## config.mk

```make
export PLATFORM = ihp-sg13g2
export DESIGN_NAME = hex_scroll_shifter
export DESIGN_NICKNAME = d
export VERILOG_FILES = /design/src/rtl/scroll_pkg.sv /design/src/rtl/hex7_encode.sv /design/src/rtl/hex_scroll_shifter.sv
export SDC_FILE = /design/constraint.sdc
export NUM_CORES = 1
export LEC_CHECK = 0
export BUFFER_PORTS_ARGS = -buffer_cell sg13g2_buf_2
export CELL_PAD_IN_SITES_DETAIL_PLACEMENT = 0
export CELL_PAD_IN_SITES_GLOBAL_PLACEMENT = 1
export CORE_ASPECT_RATIO = 1.75
export CORE_UTILIZATION = 42
export DETAILED_ROUTE_END_ITERATION = 10
export PLACE_DENSITY_LB_ADDON = 0.25
export SYNTH_ARGS = -nofsm -noshare
export SYNTH_HDL_FRONTEND = slang
export SYNTH_SLANG_ARGS = --single-unit
export TNS_END_PERCENT = 10
```

## constraint.sdc

```tcl
create_clock -name CLK -period 1.1 [get_ports CLK]
set_input_delay 0.165 -clock CLK [delete_from_list [all_inputs] [get_ports CLK]]
set_output_delay 0.165 -clock CLK [all_outputs]
set_load 0.02 [all_outputs]
```

## src/rtl/scroll_pkg.sv

```systemverilog
// Shared types and constants for the scrolling 7-segment display output stage:
// character codes, active-low segment patterns ({g,f,e,d,c,b,a}) and the FIFO fill states.
package scroll_pkg;

    localparam int CHAR_W = 5;

    typedef enum logic [CHAR_W-1:0] {
        CH_OFF = 5'd0,
        CH_0, CH_1, CH_2, CH_3, CH_4, CH_5, CH_6, CH_7, CH_8, CH_9,
        CH_C, CH_P, CH_E, CH_N, CH_b, CH_y, CH_e
    } char_t;

    // Active-low: a 0 bit lights the segment.
    localparam logic [6:0] HEX_OFF = 7'b1111111;
    localparam logic [6:0] HEX_0   = 7'b1000000;
    localparam logic [6:0] HEX_1   = 7'b1111001;
    localparam logic [6:0] HEX_2   = 7'b0100100;
    localparam logic [6:0] HEX_3   = 7'b0110000;
    localparam logic [6:0] HEX_4   = 7'b0011001;
    localparam logic [6:0] HEX_5   = 7'b0010010;
    localparam logic [6:0] HEX_6   = 7'b0000010;
    localparam logic [6:0] HEX_7   = 7'b1111000;
    localparam logic [6:0] HEX_8   = 7'b0000000;
    localparam logic [6:0] HEX_9   = 7'b0010000;
    localparam logic [6:0] HEX_C   = 7'b1000110;
    localparam logic [6:0] HEX_P   = 7'b0001100;
    localparam logic [6:0] HEX_E   = 7'b0000110;
    localparam logic [6:0] HEX_N   = 7'b1001000;
    localparam logic [6:0] HEX_b   = 7'b0000011;
    localparam logic [6:0] HEX_y   = 7'b0010001;
    localparam logic [6:0] HEX_e   = 7'b0000100;

    typedef enum logic [1:0] {
        EMPTY = 2'd0,
        ONE   = 2'd1,
        FULL  = 2'd2
    } fifo_state_t;

endpackage

```

## src/rtl/hex7_encode.sv

```systemverilog
// Combinational character code to active-low 7-segment pattern.
// Any code without a glyph (including CH_OFF) blanks the digit.
module hex7_encode
    import scroll_pkg::*;
(
    input  char_t      code,
    output logic [6:0] seg
);

    always_comb begin
        seg = HEX_OFF;
        case (code)
            CH_0:    seg = HEX_0;
            CH_1:    seg = HEX_1;
            CH_2:    seg = HEX_2;
            CH_3:    seg = HEX_3;
            CH_4:    seg = HEX_4;
            CH_5:    seg = HEX_5;
            CH_6:    seg = HEX_6;
            CH_7:    seg = HEX_7;
            CH_8:    seg = HEX_8;
            CH_9:    seg = HEX_9;
            CH_C:    seg = HEX_C;
            CH_P:    seg = HEX_P;
            CH_E:    seg = HEX_E;
            CH_N:    seg = HEX_N;
            CH_b:    seg = HEX_b;
            CH_y:    seg = HEX_y;
            CH_e:    seg = HEX_e;
            default: seg = HEX_OFF;
        endcase
    end

endmodule

```

## src/rtl/hex_scroll_shifter.sv

```systemverilog
// Scrolling display output stage: 2-entry character FIFO, step divider and 6-digit shift register.
// Optional SCROLL_PAUSE_EN adds a PAUSE input that freezes the divider and the display.
module hex_scroll_shifter
    import scroll_pkg::*;
#(
    parameter int STEP_DIV = 25_000_000,
    parameter int CW       = CHAR_W
) (
    input  logic          CLK,
    input  logic          RESET_N,
`ifdef SCROLL_PAUSE_EN
    input  logic          PAUSE,
`endif
    input  logic          CHAR_VALID,
    input  logic [CW-1:0] CHAR_DATA,
    output logic          CHAR_READY,
    output logic          STEP,
    output logic          UNDERRUN,
    output logic [6:0]    HEX0,
    output logic [6:0]    HEX1,
    output logic [6:0]    HEX2,
    output logic [6:0]    HEX3,
    output logic [6:0]    HEX4,
    output logic [6:0]    HEX5
);

    localparam int             DW   = (STEP_DIV > 1) ? $clog2(STEP_DIV) : 1;
    localparam logic [DW-1:0]  LAST = DW'(STEP_DIV - 1);

    logic              run;
    logic [DW-1:0]     cnt;
    logic              tc;
    fifo_state_t       state, state_nxt;
    char_t             in_char, head, tail;
    logic              push, pop;
    logic              head_we, head_from_tail, tail_we;
    logic [6:0]        head_seg;
    logic [5:0][6:0]   digits;
    logic              step_q, underrun_q;

`ifdef SCROLL_PAUSE_EN
    assign run = ~PAUSE;
`else
    assign run = 1'b1;
`endif

    // Step divider; holds its count while paused so release resumes mid-period.
    always_ff @(posedge CLK or negedge RESET_N) begin
        if (!RESET_N)
            cnt <= '0;
        else if (run)
            cnt <= (cnt == LAST) ? '0 : cnt + 1'b1;
    end

    assign tc = run & (cnt == LAST);

    assign in_char    = char_t'(CHAR_DATA[CHAR_W-1:0]);
    assign CHAR_READY = (state != FULL);
    assign push       = CHAR_VALID & CHAR_READY;
    assign pop        = tc & (state != EMPTY);

    always_ff @(posedge CLK or negedge RESET_N) begin
        if (!RESET_N)
            state <= EMPTY;
        else
            state <= state_nxt;
    end

    always_comb begin
        state_nxt      = state;
        head_we        = 1'b0;
        head_from_tail = 1'b0;
        tail_we        = 1'b0;
        case (state)
            EMPTY: begin
                if (push) begin
                    state_nxt = ONE;
                    head_we   = 1'b1;
                end
            end
            ONE: begin
                // Push+pop: the old head leaves for the display, the new char becomes head.
                if (push && pop) begin
                    head_we = 1'b1;
                end else if (push) begin
                    state_nxt = FULL;
                    tail_we   = 1'b1;
                end else if (pop) begin
                    state_nxt = EMPTY;
                end
            end
            FULL: begin
                if (pop) begin
                    state_nxt      = ONE;
                    head_we        = 1'b1;
                    head_from_tail = 1'b1;
                end
            end
            default: state_nxt = EMPTY;
        endcase
    end

    always_ff @(posedge CLK or negedge RESET_N) begin
        if (!RESET_N) begin
            head <= CH_OFF;
            tail <= CH_OFF;
        end else begin
            if (head_we)
                head <= head_from_tail ? tail : in_char;
            if (tail_we)
                tail <= in_char;
        end
    end

    hex7_encode u_encode (
        .code (head),
        .seg  (head_seg)
    );

    always_ff @(posedge CLK or negedge RESET_N) begin
        if (!RESET_N) begin
            digits     <= {6{HEX_OFF}};
            step_q     <= 1'b0;
            underrun_q <= 1'b0;
        end else begin
            if (tc)
                digits <= {digits[4:0], (pop ? head_seg : HEX_OFF)};
            step_q     <= tc;
            underrun_q <= underrun_q | (tc & ~pop);
        end
    end

    assign STEP     = step_q;
    assign UNDERRUN = underrun_q;
    assign HEX0     = digits[0];
    assign HEX1     = digits[1];
    assign HEX2     = digits[2];
    assign HEX3     = digits[3];
    assign HEX4     = digits[4];
    assign HEX5     = digits[5];

endmodule

```

Yosys cells after proc, flatten, opt, wreduce, memory -nomap -nowiden
Memories as Yosys holds them, arrays and structs flattened. Index checks and enable logic that the tools add are counted.

Bits in registers: 81. ROM bits: 224. Input port bits: 8. Output and inout port bits: 45. Logic and storage cells: 47. Memories: 1.

Memories: (no name shown) (words 32, bits a word 7, rd ports 1, clocked after Yosys merged registers in 0, write ports 0, line hex7_encode.sv:12) `case (code)`.

Add/subtract/negate cells: 1. Equality and inequality tests: 8. Mux-type cells: 16. Bitwise gates (word level): 5. Reduce and logical (&&, ||, !) cells: 4.

Operator list (count): $add 25x1->25 const B (1); $eq 25x25->1 const B (1); $mux 25 (1); $mux 2 (5); $ne 2x2->1 const B (4); $mux 7 (1); $mux 1 (6); $pmux 2 s3 (1); $mux 5 (1); $reduce_and 4->1 (1); $and 1x1->1 (3); $ne 3x3->1 const B (1); $pmux 1 s3 (1); $eq 2x1->1 const B (1); $eq 2x2->1 const B (1); $logic_not 2->1 (1); $reduce_bool 2->1 (1); $logic_and 1x1->1 (1); $not 1->1 (1); $or 1x1->1 (1).

Depth between registers and ports, before layout
Gate-level depths: netlist (run 1).

Depth in word-level cells: 6. Depth in mapped cells: 8. Mapped depth without buffers: 5.

Hierarchy
From an unflattened synthesis (run 1), not the netlist that was laid out.

Cells, all modules: 419. Area, all modules: 7114.0 um2.

By module, submodules not included: hex_scroll_shifter (instances 1, cells an instance 368, area each 6577.2 um2, sequential area each 3968.1 um2); hex7_encode (instances 1, cells an instance 51, area each 536.9 um2, sequential area each 0.0 um2).

Worst setup path after synthesis (run 1)
OpenSTA, ideal clock, no wires.

Path type: reg-to-reg. From: register cnt[15]. To: register digits, in the netlist HEX3[0]. Setup time: 124 ps. Arrival: 1088 ps. Data required time: 976 ps. Path slack: -113 ps. Stages on the path, launching flop included: 9. Buffers on the path: 3. Clock period less this slack: 1213 ps. Cell sequence: dfrbpq_1 > nor4_2 > nand4_1 > or4_1 > buf_4 > buf_8 > buf_8 > nand2_1 > o21ai_1.

Word-level cells in the longest chain between the ends: 1.

Ends and longest elaborated chain: from (decl) (line hex_scroll_shifter.sv:31) `logic [DW-1:0] cnt;`; from (signal assigned) (line hex_scroll_shifter.sv:52) `cnt <= (cnt == LAST) ? '0 : cnt + 1'b1;`; $eq 25x25->1 (line hex_scroll_shifter.sv:55) `assign tc = run & (cnt == LAST);`; to (signal assigned) (line hex_scroll_shifter.sv:122) `digits <= {6{HEX_OFF}};`; to (signal assigned) (line hex_scroll_shifter.sv:127) `digits <= {digits[4:0], (pop ? head_seg : HEX_OFF)};`; to (decl) (line hex_scroll_shifter.sv:38) `logic [5:0][6:0] digits;`.

No other way between the ends. A chain may end at the register's enable or synchronous reset.

Final worst setup path (run 1)
From: register cnt[10]. To: register digits, in the netlist HEX3[2].

The elaborated chain is that of the path after synthesis.

==> results.py, run 1 <==
metrics = {
    "floorplan": {
        "num_io_pins": 53,
        "tap_cells": 0,
        "dieArea_um2": 27400,
        "dieHeight_um": 206,
        "core_area_um2": 16200,
        "die_x_um": 133,
        "fp-row-count": 44,
        "start_util_pct": 43.3,
    },
    "synth": {
        "synth.distinct_cells": 28,
        "synthFlopType": "dfrbpq_1",
        "synthCells": 409,
        "postSynthAreaPerCell_um2": 17.2,
        "yosysWarnings": 1,
        "syn_nets": 417,
        "seq_area_frac_synth_pct": 56.5,
        "synth_area_um2": 7030,
        "ys_ff_latch": 81,
    },
    "clock_tree": {
        "cts_inserted_buffers": 17,
        "htree_levels": 4,
        "clock_sinks": 81,
        "cts_tree": "done",
        "hold_buffers": 0,
        "clock_latency_ns": 0.30,
        "path_clk_slew_ns": 0.03,
        "clockBufferDepth": 2,
        "ctsRootBufferMaster": "buf_8",
    },
    "power_and_ir_drop": {
        "power_switching_mw": 1.84,
        "intPower_mw": 7.12,
        "p_sw_share_pct": 20.5,
        "p_leak_nw": 497,
        "pwr-share-comb_pct": 14.9,
        "clkPwrFrac_pct": 35.7,
        "power.density_nw_per_um2": 966,
        "pwr-share-seq_pct": 49.4,
        "peakVddDrop_uv": 10700,
    },
    "cells_and_area": {
        "final_util_pct": 57.2,
        "nNetsFinal": 574,
        "n_antenna_cell": 0,
        "drive_above_1_share_pct": 24.4,
        "n_fill_cell": 879,
        "syn2layout_area_growth_pct": 32.0,
    },
    "timing": {
        "worst_pin_slew_ns": 0.248,
        "setup_viol": 69,
        "drv_fanout": 1,
        "skew_ns": 0.0211,
        "finalHoldViolCount": 0,
        "min_period_over_period_pct": 118,
        "clock.fmax_mhz": 768,
        "rsz0062_at_grt": "true",
        "max_slew_margin_pct": 90.1,
        "finalWorstSetupSlack_ns": -0.203,
        "slew_viol_final": 0,
        "min_period_ns": 1.30,
    },
    "detailed_routing": {
        "ant_nets": 0,
        "via_per_inst": 5.55,
        "via_count": 3216,
        "wire_per_inst_um": 22.1,
        "first_pass_iters": 4,
        "drc": 0,
        "drtIter0Drc": 183,
        "drt-total-wl_um": 12800,
    },
    "setup_path": {
        "critPathMaxFanout": 6,
        "cp.arrival_ns": 1.47,
        "crit_type": "register to register",
        "crit_required_ns": 1.26,
        "cp-end-kind": "register",
        "worstSetupStartpointType": "register",
    },
    "place": {
        "gp_congestion": 0.470,
        "place_ws_ns": -0.205,
        "io_buffers": 52,
        "dpl.hpwl_um": 9780,
    },
    "run_status": {
        "failed_checks": "max-fanout violations, negative setup slack",
        "status": "finished with violations",
    },
    "flow_run": {
        "cap_viol_max_count": 0,
    },
    "global_route": {
        "grt_pass1_vias": 3329,
        "grt-ovfl-total": 0,
        "groute.usage.overall_pct": 6.80,
        "grt_max_degree": 17,
        "antenna_found_initial": 0,
        "grt_first_pass_wirelength_um": 20900,
    },
    "worst_hold_path": {
        "hold_class": "input pin to register",
    },
}
[cells in the mapped netlist (all sizes together), types with 3 or more instances]
cell type,count,area (um2)
o21ai,56,508
nand4,12,131
or4,3,43.5
inv,49,267
nand2b,7,63.5
xnor2,12,174
nand2,66,479
and4,5,72.6
a21oi,11,99.8
xor2,10,145
nor2b,3,27.2
a22oi,3,32.5
nor4,3,65.3
nor2,25,181
dfrbpq,81,3970
nand3,21,191
mux2,10,181
buf,20,261
[power groups by stage]
stage | clock [mW] | sequential (mW) | combinational (mW)
floorplan | 0 | 4.39 | 0.852
global placement | 0 | 4.45 | 1.16
detailed placement | 0 | 4.46 | 1.18
CTS | 3.25 | 4.42 | 1.19
global route | 3.41 | 4.45 | 1.47
finish | 3.20 | 4.43 | 1.33
[what timing repair did]
action	in CTS	in global routing
pin swaps	10	10
gates resized for setup	11	32
gates cloned	0	0
setup buffers	4	2
endpoints found under the setup margin	71	75
[layout by cell type (no fill, tap or decap), drive strengths merged, types with 5 or more instances in the layout]
cell type,synthesis,routed
nand4,12,12
nor2,25,25
dfrbpq,81,81
xor2,10,10
nand2,66,66
a21oi,11,11
xnor2,12,12
buf,20,175
o21ai,56,56
nand3,21,21
inv,49,64
mux2,10,10
nand2b,7,7
and4,5,5
[logic make-up (layout without fill, tap and decap cells)]
kind of cell,Yosys count,after routing,share of synthesized area [%]
buffers and inverters,69,239,7.52
AO/OA/AOI/OAI,73,73,9.71
AND/OR/NAND/NOR,154,154,19.2
multiplexers,10,10,2.58
XOR/XNOR,22,22,4.55
flip-flops,81,81,56.5
[layer usage]
layer	vias up	wire length (um)	track usage [%]
Metal1	1748	-	-
Metal2	1426	7500	18.6
Metal3	42	5070	9.52
Metal4	0	226	0.171
Metal5	-	0	0
[state kept, by name, indices dropped and copies added (netlist names)]
signal	count
HEX3	7
tail	5
HEX5	7
cnt	25
head	5
UNDERRUN	1
STEP	1
HEX0	7
HEX4	7
HEX2	7
state	2
HEX1	7
[layout make-up]
type                            count  area, um2  area share (%)
Clock inverter                     15       81.6           0.880
Sequential cell                    81       3980            42.9
Clock buffer                       17        749            8.08
Timing Repair Buffer              158       1610            17.4
Multi-Input combinational cell    259       2590            27.9
Inverter                           49        269            2.90
[through the flow]
stage / hold slack (ns) / setup TNS [ns] / power, mW / instance area [um2] / std cells
after CTS: 0.0617 / -8.83 / 8.86 / 9070 / 577
after detailed placement: 0.275 / -10.52 / 5.64 / 8160 / 541
after global placement: 0.271 / -9.16 / 5.61 / 8160 / 541
final: 0.0817 / -9.80 / 8.96 / 9270 / 579
after global routing: 0.0830 / -17.59 / 9.32 / 9270 / 579
after floorplan: 0.257 / -4.01 / 5.24 / 7030 / 409
[critical path: stages, from the launching register on]
cell and delay [ns]:
dfrbpq_2 0.19, nor4_2 0.14, nand4_1 0.12, buf_2 0.12, or4_1 0.22, buf_4 0.09
buf_4 0.09, buf_2 0.10, o21ai_1 0.09
[worst paths after layout]
| path | to | startpoint | slack [ns] | depth (start not counted) |
|---|---|---|---|---|
| worst max-delay path | HEX3[2]$_DFFE_PN1P_ | cnt[10]$_DFF_PN0_ | -0.20 | 8 |
| worst min-delay path | tail[4]$_DFFE_PN0P_ | CHAR_DATA[4] | 0.08 | 2 |
| min in group asynchronous | tail[0]$_DFFE_PN0P_ | RESET_N | 0.16 | 1 |
| max in group asynchronous | HEX3[5]$_DFFE_PN1P_ | RESET_N | 0.59 | 3 |
| worst min register to register | HEX4[2]$_DFFE_PN1P_ | HEX4[2]$_DFFE_PN1P_ | 0.28 | 2 |
| worst max register to register | HEX3[2]$_DFFE_PN1P_ | cnt[10]$_DFF_PN0_ | -0.20 | 8 |
Note: power is estimated with default switching activity, not from simulation.
==> run 2: changes to the inputs <==
--- a/config.mk
+++ b/config.mk
@@ -9,9 +9,10 @@
 export CELL_PAD_IN_SITES_DETAIL_PLACEMENT = 0
 export CELL_PAD_IN_SITES_GLOBAL_PLACEMENT = 1
 export CORE_ASPECT_RATIO = 1.75
-export CORE_UTILIZATION = 42
+export CORE_UTILIZATION = 35
 export DETAILED_ROUTE_END_ITERATION = 10
-export PLACE_DENSITY_LB_ADDON = 0.25
+export HOLD_SLACK_MARGIN = 0.02
+export PLACE_DENSITY_LB_ADDON = 0.1
 export SYNTH_ARGS = -nofsm -noshare
 export SYNTH_HDL_FRONTEND = slang
 export SYNTH_SLANG_ARGS = --single-unit
==> results.py, run 2 (synthesized netlist as in run 1, its figures left out) <==
metrics = {
    "floorplan": {
        "tap_cells": 0,
        "num_io_pins": 53,
        "die_x_um": 142,
        "core_area_um2": 19700,
        "dieArea_um2": 31600,
        "dieHeight_um": 222,
        "fp-row-count": 49,
        "start_util_pct": 35.6,
    },
    "timing": {
        "drv_fanout": 1,
        "rsz0062_at_grt": "true",
        "skew_ns": 0.00680,
        "slew_viol_final": 0,
        "worst_pin_slew_ns": 0.228,
        "tns_ns": -9.05,
        "min_period_ns": 1.29,
        "finalWorstSetupSlack_ns": -0.185,
        "clock.fmax_mhz": 778,
        "setup_viol": 69,
        "finalHoldViolCount": 0,
        "min_period_over_period_pct": 117,
        "max_slew_margin_pct": 90.9,
    },
    "run_status": {
        "failed_checks": "max-fanout violations, negative setup slack",
        "status": "finished with violations",
    },
    "global_route": {
        "groute.usage.overall_pct": 5.99,
        "grt_first_pass_wirelength_um": 20900,
        "antenna_found_initial": 0,
        "grt-ovfl-total": 0,
        "grt_max_degree": 17,
        "grt_pass1_vias": 3372,
    },
    "setup_path": {
        "crit_required_ns": 1.26,
        "timing.rr.start": "cnt[1]$_DFF_PN0_",
        "rr_worst_depth": 8,
        "critPathMaxFanout": 3,
        "crit_type": "register to register",
        "cp-end-kind": "register",
        "cp.arrival_ns": 1.45,
        "worstSetupStartpointType": "register",
        "cp-startpoint": "cnt[1]$_DFF_PN0_",
    },
    "detailed_routing": {
        "drt-total-wl_um": 13000,
        "wire_per_inst_um": 22.0,
        "dr_wl_metal4_um": 58,
        "metal2_length_um": 7450,
        "drc": 0,
        "ant_nets": 0,
        "via_per_inst": 5.46,
        "via_count": 3240,
        "first_pass_iters": 4,
        "drtIter0Drc": 97,
        "routed-wl-metal3_um": 5530,
        "dr.max_layer_used": "Metal4",
    },
    "clock_tree": {
        "cts_inserted_buffers": 17,
        "ctsRootBufferMaster": "buf_8",
        "cts_tree": "done",
        "hold_buffers": 0,
        "clock_sinks": 81,
        "clockBufferDepth": 2,
        "htree_levels": 4,
        "clock_latency_ns": 0.30,
        "path_clk_slew_ns": 0.03,
    },
    "power_and_ir_drop": {
        "peakVddDrop_uv": 9570,
        "p_leak_nw": 692,
        "p_total_mw": 8.91,
        "power.density_nw_per_um2": 941,
    },
    "cells_and_area": {
        "drive_above_1_share_pct": 23.1,
        "syn2layout_area_growth_pct": 34.8,
        "nNetsFinal": 588,
        "n_antenna_cell": 0,
        "largest_register_ffs": 25,
        "top_register": "cnt",
        "final_util_pct": 48.0,
        "final_cell_mix": "79 x dfrbpq_1, 75 x buf_2, 73 x buf_1",
        "final_common_cell": "dfrbpq_1",
        "fin_cells": 593,
    },
    "place": {
        "place_inst": 547,
        "gp_congestion": 0.469,
        "dpl.hpwl_um": 9950,
        "place_ws_ns": -0.188,
        "io_buffers": 52,
    },
    "flow_run": {
        "cap_viol_max_count": 0,
    },
    "worst_hold_path": {
        "hold_start": "CHAR_DATA[4]",
        "min_path_cells": 2,
        "hold_class": "input pin to register",
    },
}
## run 2: changes by cell type in the layout (fill, tap and decap cells not counted), moves of 2 or more
cell | before | now
buf_2 | 79 | 75
nand2_1 | 64 | 57
buf_16 | 19 | 21
nand2_2 | 2 | 9
nor2_1 | 16 | 18
buf_1 | 56 | 73
a21oi_1 | 8 | 11
nor2_2 | 9 | 7
dfrbpq_1 | 77 | 79
a21oi_2 | 3 | 0
buf_8 | 8 | 12
dfrbpq_2 | 4 | 2
buf_4 | 13 | 8
## run 2: worst max-delay path, stage by stage, from the launching register on
cell and delay (ns):
dfrbpq_1 0.18, and4_1 0.18, nand3_1 0.11, buf_1 0.11, buf_2 0.09, nor4_2 0.18
buf_2 0.15, or4_1 0.08, nand4_1 0.07
## run 2: power breakdown
part / total [mW] / internal [mW] / switching (mW)
clock: 3.22 / 2.22 / 1.01
sequential: 4.41 / 4.27 / 0.135
combinational: 1.28 / 0.581 / 0.704
total: 8.91 / 7.07 / 1.84
## run 2: path summary, 6_finish.rpt
check | endpoint | slack, ns
setup / recovery | state[0]$_DFFE_PN0P_ | -0.19
hold / removal | tail[4]$_DFFE_PN0P_ | 0.08
setup reg to reg | state[0]$_DFFE_PN0P_ | -0.19
hold reg to reg | HEX3[0]$_DFFE_PN1P_ | 0.28
max in group asynchronous | cnt[14]$_DFF_PN0_ | 0.63
min in group asynchronous | HEX1[2]$_DFFE_PN1P_ | 0.19
## run 2: metal layers
metal	vias up	global-route usage (%)
Metal1	1783	-
Metal2	1438	15.9
Metal3	19	8.83
Metal4	0	0
Metal5	-	0
## run 2: cell type report
class                           instances  area (um2)
Sequential cell                        81        3970
Clock inverter                         15        81.6
Timing Repair Buffer                  172        1810
Clock buffer                           17         749
Fill cell                            1208       10300
Multi-Input combinational cell        259        2590
Inverter                               49         267
## run 2: timing repair
action	in CTS	in global routing
setup endpoints to repair	68	73
cloned	0	0
resized for setup	29	15
setup buffers	10	5
pin swaps	10	13
hold endpoints to repair	0	0
## run 2: through the flow
step,cell area (um2),hold WS (ns)
2_1_floorplan,7030,0.257
3_5_place_dp,8240,0.276
6_report,9470,0.0817
5_1_grt,9470,0.0795
3_3_place_gp,8240,0.271
4_1_cts,9390,0.0706
==> run 3: changes to the inputs <==
--- a/config.mk
+++ b/config.mk
@@ -13,6 +13,7 @@
 export DETAILED_ROUTE_END_ITERATION = 10
 export HOLD_SLACK_MARGIN = 0.02
 export PLACE_DENSITY_LB_ADDON = 0.1
+export RECOVER_POWER = 50
 export SYNTH_ARGS = -nofsm -noshare
 export SYNTH_HDL_FRONTEND = slang
 export SYNTH_SLANG_ARGS = --single-unit
==> results.py, run 3 (synthesized netlist as in run 1, its figures left out) <==
metrics = {
    "run_status": {
        "status": "finished with violations",
        "failed_checks": "max-fanout violations, negative setup slack",
    },
    "timing": {
        "worst_pin_slew_ns": 0.235,
        "tns_ns": -8.96,
        "clock.fmax_mhz": 781,
        "drv_fanout": 1,
        "min_period_over_period_pct": 116,
        "max_slew_margin_pct": 90.6,
        "finalHoldViolCount": 0,
        "rsz0062_at_grt": "true",
        "finalWorstSetupSlack_ns": -0.181,
        "setup_viol": 69,
        "skew_ns": 0.00686,
        "hold_ws_ns": 0.0817,
        "slew_viol_final": 0,
        "min_period_ns": 1.28,
    },
    "place": {
        "io_buffers": 52,
        "dpl.hpwl_um": 9950,
        "place_ws_ns": -0.188,
        "gp_congestion": 0.469,
    },
    "cells_and_area": {
        "final_cell_mix": "79 x dfrbpq_1, 79 x buf_1, 70 x buf_2",
        "syn2layout_area_growth_pct": 34.4,
        "seqCellArea_um2": 3970,
        "n_antenna_cell": 0,
        "multi_input_comb_area_um2": 2590,
        "final_util_pct": 47.8,
        "largest_register_ffs": 25,
        "nNetsFinal": 588,
        "top_register": "cnt",
        "drive_above_1_share_pct": 22.1,
        "n_fill_cell": 1210,
    },
    "setup_path": {
        "r2r_setup_slack_ns": -0.18,
        "crit_required_ns": 1.26,
        "worstSetupStartpointType": "register",
        "crit_type": "register to register",
        "r2r-end": "state[0]$_DFFE_PN0P_",
        "cp.arrival_ns": 1.44,
        "timing.rr.start": "cnt[1]$_DFF_PN0_",
        "cp-end-kind": "register",
        "critPathMaxFanout": 3,
        "rr_worst_depth": 8,
    },
    "detailed_routing": {
        "via_per_inst": 5.47,
        "first_pass_iters": 4,
        "ant_nets": 0,
        "via_count": 3244,
        "drtIter0Drc": 119,
        "wire_per_inst_um": 22.0,
        "drc": 0,
        "drt-total-wl_um": 13100,
    },
    "floorplan": {
        "core_area_um2": 19700,
        "dieArea_um2": 31600,
        "dieHeight_um": 222,
        "fp-row-count": 49,
        "num_io_pins": 53,
        "die_x_um": 142,
        "start_util_pct": 35.6,
        "tap_cells": 0,
    },
    "clock_tree": {
        "htree_levels": 4,
        "cts_tree": "done",
        "clock_sinks": 81,
        "clock_latency_ns": 0.30,
        "path_clk_slew_ns": 0.03,
        "clockBufferDepth": 2,
        "cts_inserted_buffers": 17,
        "hold_buffers": 0,
        "ctsRootBufferMaster": "buf_8",
    },
    "worst_hold_path": {
        "min_path_cells": 2,
        "min_to": "tail[4]$_DFFE_PN0P_",
        "hold_start": "CHAR_DATA[4]",
        "hold_class": "input pin to register",
    },
    "global_route": {
        "gr-max-usage-layer": "Metal2",
        "grt_pass1_vias": 3372,
        "globalRoutemetal4Util_pct": 0,
        "grt-ovfl-total": 0,
        "grt_first_pass_wirelength_um": 20900,
        "groute.usage.overall_pct": 5.99,
        "metal2_usage_pct": 15.9,
        "antenna_found_initial": 0,
        "use_metal3_pct": 8.83,
        "grt_max_degree": 17,
    },
    "power_and_ir_drop": {
        "pwr-share-comb_pct": 14.4,
        "peakVddDrop_uv": 9570,
        "clkPwrFrac_pct": 36.2,
        "power_switching_mw": 1.84,
        "pwr-share-seq_pct": 49.5,
        "p_total_mw": 8.91,
        "p_leak_nw": 693,
        "p_sw_share_pct": 20.7,
        "power.density_nw_per_um2": 943,
        "intPower_mw": 7.06,
    },
    "flow_run": {
        "cap_viol_max_count": 0,
    },
}
==> run 3: worst max-delay path: stages (launching register included) <==
cell and delay, ns:
dfrbpq_1 0.18, and4_1 0.18, nand3_1 0.11, buf_1 0.11, buf_2 0.09, nor4_2 0.17, buf_2 0.15, or4_1 0.08
nand4_1 0.07
==> run 3: cell type report <==
type,count,area share (%)
clock buffer,17,7.93
timing repair buffer,172,18.9
clock inverter,15,0.865
multi-input combinational,259,27.4
sequential,81,42.1
inverter,49,2.82
==> run 3: worst max-delay path by stage <==
stage,startpoint,endpoint,slack (ns),cells after the start
6_report,cnt[1]$_DFF_PN0_,state[0]$_DFFE_PN0P_,-0.18,8
5_1_grt,cnt[1]$_DFF_PN0_,state[0]$_DFFE_PN0P_,-0.33,8
4_1_cts,cnt[3]$_DFF_PN0_,HEX0[0]$_DFFE_PN1P_,-0.19,7
3_5_place_dp,cnt[3]$_DFF_PN0_,HEX4[3]$_DFFE_PN1P_,-0.19,7
3_3_place_gp,cnt[3]$_DFF_PN0_,HEX4[3]$_DFFE_PN1P_,-0.16,7
2_1_floorplan,cnt[3]$_DFF_PN0_,HEX3[0]$_DFFE_PN1P_,-0.1,8
==> run 3: power groups by stage <==
stage	Clock (mW)	Sequential, mW	Combinational (mW)
floorplan	0	4.39	0.852
global route	3.41	4.42	1.41
global placement	0	4.44	1.24
finish	3.22	4.41	1.28
CTS	3.28	4.40	1.29
detailed placement	0	4.44	1.26
==> run 3: what timing repair did <==
| action | CTS | global route |
|---|---|---|
| endpoints found under the setup margin | 68 | 73 |
| gates resized for setup | 29 | 15 |
| setup buffers | 10 | 5 |
| gates cloned | 0 | 0 |
| pin swaps | 10 | 13 |
==> run 3: layer usage <==
metal	routed length [um]	part of all wire, %
Metal2	7470	57
Metal3	5530	42
Metal4	49	0.38
Metal5	0	0
==> run 3: metrics by stage <==
stage	instance area (um2)	cells
CTS	9390	589
floorplan	7030	409
detailed placement	8240	547
global route	9440	593
global placement	8240	547
finish	9440	593
